## config.mk

```make
export PLATFORM = asap7
export DESIGN_NAME = integer_formatter_flat
export DESIGN_NICKNAME = d
export VERILOG_FILES = /design/src/rtl/integer_formatter_pkg.sv /design/src/rtl/integer_formatter_if.sv /design/src/rtl/integer_formatter_int_to_char.sv /design/src/rtl/integer_formatter.sv /design/src/flat_wrapper.sv
export SDC_FILE = /design/constraint.sdc
export NUM_CORES = 1
export LEC_CHECK = 0
export BUFFER_PORTS_ARGS = -buffer_cell BUFx2_ASAP7_75t_R
export CAP_MARGIN = 25
export CORE_MARGIN = 1
export CORE_UTILIZATION = 65
export CORNER = TC
export DETAILED_ROUTE_END_ITERATION = 12
export PLACE_DENSITY_LB_ADDON = 0.15
export SKIP_CTS_REPAIR_TIMING = 1
export SLEW_MARGIN = 20
export SYNTH_ARGS = -nofsm -noshare
export SYNTH_HDL_FRONTEND = slang
export SYNTH_SLANG_ARGS = --single-unit
```

## constraint.sdc

```tcl
# times in ps, capacitances in fF
create_clock -name clock -period 815 [get_ports clock]
set_input_delay 0 -clock clock [delete_from_list [all_inputs] [get_ports clock]]
set_output_delay 0 -clock clock [all_outputs]
set_load 10 [all_outputs]
```

## src/rtl/integer_formatter_pkg.sv

```systemverilog
// rtl/integer_formatter_pkg.sv - shared widths, ASCII constants and state encoding for the integer formatter
package integer_formatter_pkg;

  localparam int CHAR_BITES          = 8;
  localparam int ATTRIBUTE_VAL_BITES = 10;

  localparam logic [7:0] ASCII_ZERO  = 8'h30;
  localparam logic [7:0] ASCII_SPACE = 8'h20;
  localparam logic [7:0] ASCII_GT    = 8'h3E;

  localparam logic [2:0] ST_IDLE    = 3'd0;
  localparam logic [2:0] ST_CONVERT = 3'd1;
  localparam logic [2:0] ST_EMIT    = 3'd2;
  localparam logic [2:0] ST_TERM    = 3'd3;
  localparam logic [2:0] ST_DONE    = 3'd4;

endpackage

```

## src/rtl/integer_formatter_if.sv

```systemverilog
// rtl/integer_formatter_if.sv - start/value request and character stream bundle of the integer formatter
interface integer_formatter_if
  import integer_formatter_pkg::*;
#(
  parameter int VAL_WIDTH  = ATTRIBUTE_VAL_BITES,
  parameter int CHAR_WIDTH = CHAR_BITES
);
  logic                  start;
  logic [VAL_WIDTH-1:0]  value;
  logic [CHAR_WIDTH-1:0] char;
  logic                  char_valid;
  logic                  char_ready;
  logic                  busy;
  logic                  has_finished;

  modport master (
    input  start, value, char_ready,
    output char, char_valid, busy, has_finished
  );

  modport slave (
    output start, value, char_ready,
    input  char, char_valid, busy, has_finished
  );
endinterface

```

## src/rtl/integer_formatter_int_to_char.sv

```systemverilog
// rtl/integer_formatter_int_to_char.sv - combinational BCD digit to ASCII character, inverse of char_to_int
module int_to_char
  import integer_formatter_pkg::*;
#(
  parameter int CHAR_WIDTH = CHAR_BITES
) (
  input  logic [3:0]            digit,
  output logic [CHAR_WIDTH-1:0] ascii
);
  assign ascii = CHAR_WIDTH'(ASCII_ZERO) + CHAR_WIDTH'(digit);
endmodule

```

## src/rtl/integer_formatter.sv

```systemverilog
// rtl/integer_formatter.sv - binary to ASCII decimal stream via serial double-dabble, MSD first, leading zeros dropped
// INTEGER_FORMATTER_TERM_EN adds a trailing space character after the last digit.
module integer_formatter
  import integer_formatter_pkg::*;
#(
  parameter int VAL_WIDTH  = ATTRIBUTE_VAL_BITES,
  parameter int CHAR_WIDTH = CHAR_BITES,
  parameter int MAX_DIGITS = 4
) (
  input logic                 clock,
  input logic                 reset,
  integer_formatter_if.master bus
);
  localparam int BCD_W = 4 * MAX_DIGITS;
  localparam int CNT_W = $clog2(VAL_WIDTH + 1);
  localparam int IDX_W = (MAX_DIGITS > 1) ? $clog2(MAX_DIGITS) : 1;

  logic [2:0]            state;
  logic [VAL_WIDTH-1:0]  val_q;
  logic [VAL_WIDTH-1:0]  val_step;
  logic [BCD_W-1:0]      bcd_q;
  logic [BCD_W-1:0]      bcd_adj;
  logic [BCD_W-1:0]      bcd_step;
  logic [CNT_W-1:0]      count_q;
  logic [IDX_W-1:0]      idx_q;
  logic [IDX_W-1:0]      msd_idx;
  logic [IDX_W-1:0]      sel_idx;
  logic [BCD_W-1:0]      sel_bcd;
  logic [3:0]            sel_nibble;
  logic [CHAR_WIDTH-1:0] sel_char;
  logic [CHAR_WIDTH-1:0] char_q;
  logic                  char_valid_q;
  logic                  busy_q;
  logic                  finished_q;

  always_comb begin
    bcd_adj = bcd_q;
    for (int i = 0; i < MAX_DIGITS; i++) begin
      if (bcd_q[4*i +: 4] >= 4'd5) bcd_adj[4*i +: 4] = bcd_q[4*i +: 4] + 4'd3;
    end
  end

  assign bcd_step = {bcd_adj[BCD_W-2:0], val_q[VAL_WIDTH-1]};
  assign val_step = {val_q[VAL_WIDTH-2:0], 1'b0};

  // Highest nonzero digit of the finished conversion; all-zero leaves index 0 so "0" is still emitted.
  always_comb begin
    msd_idx = '0;
    for (int i = 0; i < MAX_DIGITS; i++) begin
      if (bcd_step[4*i +: 4] != 4'd0) msd_idx = IDX_W'(i);
    end
  end

  // The single digit converter feeds the next char register: first digit comes from the last
  // conversion step, later digits from the stored BCD one position below the current one.
  always_comb begin
    sel_bcd = bcd_q;
    sel_idx = idx_q - 1'b1;
    if (state == ST_CONVERT) begin
      sel_bcd = bcd_step;
      sel_idx = msd_idx;
    end
  end

  assign sel_nibble = sel_bcd[4*int'(sel_idx) +: 4];

  int_to_char #(.CHAR_WIDTH(CHAR_WIDTH)) u_int_to_char (
    .digit (sel_nibble),
    .ascii (sel_char)
  );

  always_ff @(posedge clock) begin
    if (reset) begin
      state        <= ST_IDLE;
      val_q        <= '0;
      bcd_q        <= '0;
      count_q      <= '0;
      idx_q        <= '0;
      char_q       <= '0;
      char_valid_q <= 1'b0;
      busy_q       <= 1'b0;
      finished_q   <= 1'b0;
    end else begin
      case (state)
        ST_IDLE, ST_DONE: begin
          if (bus.start) begin
            val_q      <= bus.value;
            bcd_q      <= '0;
            count_q    <= '0;
            finished_q <= 1'b0;
            busy_q     <= 1'b1;
            state      <= ST_CONVERT;
          end
        end
        ST_CONVERT: begin
          bcd_q   <= bcd_step;
          val_q   <= val_step;
          count_q <= count_q + 1'b1;
          if (count_q == CNT_W'(VAL_WIDTH - 1)) begin
            idx_q        <= msd_idx;
            char_q       <= sel_char;
            char_valid_q <= 1'b1;
            state        <= ST_EMIT;
          end
        end
        ST_EMIT: begin
          if (bus.char_ready) begin
            if (idx_q != '0) begin
              idx_q  <= idx_q - 1'b1;
              char_q <= sel_char;
            end else begin
`ifdef INTEGER_FORMATTER_TERM_EN
              char_q <= CHAR_WIDTH'(ASCII_SPACE);
              state  <= ST_TERM;
`else
              char_q       <= '0;
              char_valid_q <= 1'b0;
              busy_q       <= 1'b0;
              finished_q   <= 1'b1;
              state        <= ST_DONE;
`endif
            end
          end
        end
`ifdef INTEGER_FORMATTER_TERM_EN
        ST_TERM: begin
          if (bus.char_ready) begin
            char_q       <= '0;
            char_valid_q <= 1'b0;
            busy_q       <= 1'b0;
            finished_q   <= 1'b1;
            state        <= ST_DONE;
          end
        end
`endif
        default: state <= ST_IDLE;
      endcase
    end
  end

  assign bus.char         = char_q;
  assign bus.char_valid   = char_valid_q;
  assign bus.busy         = busy_q;
  assign bus.has_finished = finished_q;

endmodule

```

## src/flat_wrapper.sv

```systemverilog
// flat-port wrapper written by rule: the top's interface ports become plain ports
module integer_formatter_flat import integer_formatter_pkg::*;
#(
  parameter int VAL_WIDTH  = ATTRIBUTE_VAL_BITES,
  parameter int CHAR_WIDTH = CHAR_BITES,
  parameter int MAX_DIGITS = 4
)
  (clock, reset, bus_start, bus_value, bus_char_ready, bus_char, bus_char_valid, bus_busy, bus_has_finished);
  integer_formatter_if #(.VAL_WIDTH(VAL_WIDTH), .CHAR_WIDTH(CHAR_WIDTH)) bus_i ();
  input logic clock;
  input logic reset;
  input wire logic [$bits(bus_i.start)-1:0] bus_start;
  input wire logic [$bits(bus_i.value)-1:0] bus_value;
  input wire logic [$bits(bus_i.char_ready)-1:0] bus_char_ready;
  output wire logic [$bits(bus_i.char)-1:0] bus_char;
  output wire logic [$bits(bus_i.char_valid)-1:0] bus_char_valid;
  output wire logic [$bits(bus_i.busy)-1:0] bus_busy;
  output wire logic [$bits(bus_i.has_finished)-1:0] bus_has_finished;
  assign bus_i.start = bus_start;
  assign bus_i.value = bus_value;
  assign bus_i.char_ready = bus_char_ready;
  assign bus_char = bus_i.char;
  assign bus_char_valid = bus_i.char_valid;
  assign bus_busy = bus_i.busy;
  assign bus_has_finished = bus_i.has_finished;
  integer_formatter #(.VAL_WIDTH(VAL_WIDTH), .CHAR_WIDTH(CHAR_WIDTH), .MAX_DIGITS(MAX_DIGITS)) u_core (.clock(clock), .reset(reset), .bus(bus_i));
endmodule
```

==> results of run 1 <==
[worst reg2reg max path, stage by stage (launching register included)]
cell      delay [ps]
DFFHQNx1          85
AND3x1            90
INVx1             67
NAND2x1          109
OA21x2            49
NOR2x1            10
[sequential cells by signal, indices dropped and copies added, names as in the netlist, 2 cells and up]
name	flops
u_core.bcd_q	16
u_core.bus.char	5
u_core.count_q	4
u_core.idx_q	2
u_core.state	3
u_core.val_q	10
[cell type report]
type,instances,area (um^2)
clock buffer,6,0.802
clock inverter,1,0.0729
fill,338,16.5
inverter,35,1.55
multi-input combinational,241,24.6
sequential,43,12.5
tap,58,1.69
tie,2,0.0875
timing repair buffer,54,3.95
[worst paths after layout]
kind / depth (start not counted) / slack (ps) / to / startpoint
max: 5 / 402 / u_core.bcd_q[7] / u_core.state[0]
min: 3 / 3 / u_core.bcd_q[15] / reset
max reg2reg: 5 / 402 / u_core.bcd_q[7] / u_core.state[0]
min reg2reg: 1 / 50 / u_core.bus.char[1] / u_core.bus.char[1]
[Yosys cell counts (8+ instances only)]
cell | instances | area share [%]
OA211x2 | 13 | 3.7
INVx1 | 34 | 3.6
OA21x2 | 38 | 9.5
AND3x1 | 19 | 4.1
NAND2x1 | 21 | 4.5
BUFx2 | 22 | 3.9
AO21x1 | 28 | 6.0
OAI22x1 | 8 | 2.9
AND2x2 | 19 | 4.1
NOR2x1 | 27 | 5.8
DFFHQNx1 | 43 | 31
OR3x1 | 21 | 4.5
AOI21x1 | 8 | 2.3
[power by group]
part	switching (W)	internal (W)
combinational	0.0000143	0.0000112
sequential	0.00000151	0.0000642
clock	0.0000212	0.0000189
[cell families (layout without fill, tap and decap cells)]
kind of cell,Yosys count,in the layout
AOI/OAI and AO/OA,117,117
buffers and inverters,61,96
and+or+nand+nor,120,120
xor gates and xnor gates,4,4
other,1,2
DFF,43,43
[routing by layer]
layer,share of wire (%),vias to the layer above
M7,0,-
M6,0,0
M5,2.0,0
M4,8.4,18
M3,52,174
M2,38,1725
M1,-,1261
[stage by stage]
step                cells  hold slack (ps)
global placement      402             40.2
finish                440             3.23
detailed placement    402             40.2
floorplan             347             18.4
CTS                   409            -28.6
global route          440             1.98
==> impl_metrics.py, run 1 <==
metrics = {
    "run_status": {
        "status": "completed",
    },
    "clock_network": {
        "clk_pin_slew_ps": 42,
        "cts_buffers": 5,
        "cts.path.max_buffers": 2,
        "cts_tree": "done",
        "root_buffer": "BUFx2",
        "h-tree-depth": 2,
        "cts.sinks": 43,
        "insertion_delay_ps": 57,
    },
    "layout": {
        "final_common_cell": "BUFx2",
        "drive_gt1_share_pct": 38.5,
        "utilization_pct": 73.3,
        "layout_common_cells": "BUFx2, DFFHQNx1, OA21x2",
        "fin_area_um2": 45.3,
        "area_growth_pct": 10.9,
        "nets": 396,
        "num_antenna_cells": 0,
    },
    "drt": {
        "m2_length_um": 287,
        "wl_per_cell_um": 1.73,
        "drc": 0,
        "vias": 3178,
        "first_pass_iters": 3,
        "antenna_left": 0,
        "wl_m3_um": 395,
        "drtIter0Drc": 44,
        "vias_per_cell": 7.22,
        "dr_wl_m4_um": 64,
        "wl_um": 762,
    },
    "global_routing": {
        "grt_pass1_vias": 2789,
        "grtUsagem3_pct": 19.1,
        "gr-total-overflow": 0,
        "grt_max_degree": 34,
        "grt_pass1_wl_mm": 1.21,
        "grt-busiest-layer": "M2",
        "grt.total_usage_pct": 9.24,
        "m4_usage_pct": 2.85,
        "grt_util_m2_pct": 20.4,
    },
    "job": {
        "maxCapViolCount": 0,
    },
    "sta": {
        "final-hold-violation-count": 0,
        "fin_crit_ps": 413,
        "finalSetupTns_ps": 0,
        "rsz0062_at_grt": "false",
        "final.setup_skew_ps": 6.79,
        "drv_slew": 0,
        "max_freq_mhz": 2420,
        "slew_headroom_pct": 31.4,
        "period_share_pct": 50.7,
        "setup_viol": 0,
        "worst_pin_slew_ps": 219,
        "fin_ws_ps": 402,
    },
    "yosys": {
        "synth_xor_area_share_pct": 1.57,
        "synth_cells": 346,
        "ys_types": 34,
        "synth-simple-area-share_pct": 26.1,
        "syn-cell-area_um2": 40.8,
        "synth-compound-area-share_pct": 32.5,
        "ys_seq_elements": 43,
        "synth-main-ff-cell": "DFFHQNx1",
        "synth_comb_area_leader": "compound AO/OA/AOI/OAI gates",
        "yosysSeqAreaShare_pct": 30.7,
        "async_flop_share_pct": 0,
        "synthAdderAreaFrac_pct": 0,
        "avgSynthCellArea_um2": 0.118,
        "yosysWarningCount": 1,
    },
    "worst_setup_path": {
        "end_kind": "register",
        "critical_path_required_ps": 867,
        "cpLargestDelayFamily": "simple AND/OR/NAND/NOR gates",
        "worst_path_max_delay_cell": "NAND2x1",
        "crit_fanout": 18,
        "critPathArrivalTime_ps": 465,
        "path_cells": "AND3x1 -> INVx1 -> NAND2x1 -> OA21x2 -> NOR2x1",
        "cp.buffers_inverters": 1,
        "max_stage_delay_ps": 107,
        "critPathLaunchType": "register",
        "worstSetupPathType": "register to register",
    },
    "placement": {
        "gp_congestion": 0.553,
        "dp_slack_ps": 415,
        "place.detailed.hpwl_um": 500,
        "portBuffers": 22,
        "placed_cell_area_um2": 42.1,
    },
    "floorplan": {
        "dieArea_um2": 98.5,
        "io_pins": 25,
        "die_y_um": 9.93,
        "placementRows": 29,
        "start_util_pct": 66.1,
        "fp.dieW_um": 9.93,
        "core_area_um2": 61.7,
    },
    "power": {
        "totalPowerFinal_w": 0.000131,
        "p_leak_nw": 43.2,
        "ir_drop_mv": 1.03,
        "power_density_mw_per_mm2": 2900,
    },
    "hold_path": {
        "min_path_type": "input pin to register",
    },
}
Note: power is estimated with default switching activity, not from simulation.
==> run 2: changes to the inputs <==
CORE_UTILIZATION = 54   (was 65)
clock period = 370 ps   (was 815 ps; I/O delays follow)
==> run 2 against run 1 <==
Register-to-register slack worse by 370 ps. Sequential share of layout area fell by 1.1 points. Routed wire length up 4.3%. First-iteration DRC count rose by 68%. Clock power rose by 86%. Clock skew increased by 0.62 ps. Global-route usage fell by 0.76 points. Via count up 0.53%. Critical path type unchanged. Critical endpoint is now u_core.bus.char[3].
==> impl_metrics.py, run 2 (synthesis gave the netlist of run 1 again) <==
metrics = {
    "run_status": {
        "status": "completed",
    },
    "drt": {
        "top_layer_used": "M5",
        "antenna_left": 0,
        "vias": 3195,
        "m2_length_um": 319,
        "first_pass_iters": 3,
        "dr_wl_m4_um": 68,
        "drtIter0Drc": 74,
        "vias_per_cell": 6.87,
        "wl_per_cell_um": 1.71,
        "wl_um": 795,
        "drc": 0,
        "wl_m3_um": 393,
    },
    "worst_setup_path": {
        "end_kind": "register",
        "critPathArrivalTime_ps": 381,
        "worstSetupPathType": "register to register",
        "rr_worst_depth": 7,
        "critical_path_required_ps": 412,
        "crit_fanout": 12,
        "critPathLaunchType": "register",
    },
    "layout": {
        "final_common_cell": "BUFx2",
        "largest_reg_flops": 16,
        "layout_common_cells": "BUFx2, DFFHQNx1, OA21x2",
        "area_growth_pct": 15.6,
        "top_register": "u_core.bcd_q",
        "drive_gt1_share_pct": 41.7,
        "nets": 416,
        "n_fill_cell": 384,
        "fin_area_um2": 47.2,
        "num_antenna_cells": 0,
    },
    "floorplan": {
        "die_y_um": 10.7,
        "core_area_um2": 72.3,
        "start_util_pct": 56.5,
        "dieArea_um2": 114,
        "fp.dieW_um": 10.7,
        "io_pins": 25,
        "placementRows": 31,
    },
    "clock_network": {
        "cts_tree": "done",
        "root_buffer": "BUFx2",
        "cts_buffers": 5,
        "h-tree-depth": 2,
        "insertion_delay_ps": 60,
        "clk_pin_slew_ps": 50,
        "cts.sinks": 43,
        "cts.path.max_buffers": 2,
    },
    "sta": {
        "setup_viol": 0,
        "worst_pin_slew_ps": 130,
        "slew_headroom_pct": 59.3,
        "final.setup_skew_ps": 7.41,
        "finalSetupTns_ps": 0,
        "final-hold-violation-count": 0,
        "rsz0062_at_grt": "false",
        "drv_slew": 0,
        "fin_crit_ps": 339,
        "fin_ws_ps": 31.5,
        "period_share_pct": 91.5,
        "max_freq_mhz": 2950,
        "hold_ws_ps": 4.58,
    },
    "placement": {
        "dp_slack_ps": 43.7,
        "placed_cell_area_um2": 44.0,
        "gp_congestion": 0.575,
        "place.detailed.hpwl_um": 579,
        "portBuffers": 22,
    },
    "global_routing": {
        "grt.total_usage_pct": 8.47,
        "gr-total-overflow": 0,
        "grt_pass1_vias": 2749,
        "grt_max_degree": 22,
        "grt_pass1_wl_mm": 1.25,
    },
    "power": {
        "totalPowerFinal_w": 0.000279,
        "ir_drop_mv": 1.68,
        "power_density_mw_per_mm2": 5900,
        "p_leak_nw": 46.3,
    },
    "hold_path": {
        "min_path_type": "input pin to register",
        "whs_path_depth": 5,
    },
    "job": {
        "maxCapViolCount": 0,
    },
}
run 2: power by group:
part	total (W)	internal, W	switching (W)	leakage (nW)
clock	0.0000745	0.0000199	0.0000546	0.765
sequential	0.000144	0.000141	0.00000286	9.49
combinational	0.0000598	0.0000273	0.0000325	36.1
total	0.000279	0.000189	0.0000900	46.3
run 2: worst paths after layout:
| path | slack (ps) | to | startpoint |
|---|---|---|---|
| hold / removal | 5 | u_core.val_q[0] | bus_value[0] |
| hold reg to reg | 50 | u_core.bus.char[3] | u_core.bus.char[3] |
| setup / recovery | 31 | u_core.bus.char[3] | u_core.state[0] |
| setup reg to reg | 31 | u_core.bus.char[3] | u_core.state[0] |
run 2: layout make-up:
class                      count  area [um^2]  share of cell area (%)
sequential                    43         12.5                    26.6
clock inverter                 3        0.539                    1.14
timing repair buffer          74         5.76                    12.2
inverter                      35         1.55                    3.27
multi-input combinational    241         24.6                    52.0
clock buffer                   5        0.365                   0.772
tap                           62         1.81                    3.83
tie                            2       0.0875                   0.185
run 2: routing by layer:
metal  track usage, %  up-vias
M1                  -     1302
M2               20.2     1739
M3               16.8      137
M4               2.31       17
M5               1.65        0
M6                  0        0
M7                  0        -
run 2: metrics by stage:
step                util (%)  cells
finish                  65.3    465
global route            65.3    465
CTS                     62.2    434
detailed placement      60.9    426
global placement        60.9    426
floorplan                  -    347
run 2: critical path, stage by stage (launching register included):
cell and delay [ps]:
DFFHQNx1 76, INVx1 21, AND3x1 67, OR2x2 43
OAI21x1 27, OR3x1 34, OA211x2 36, OAI22x1 15
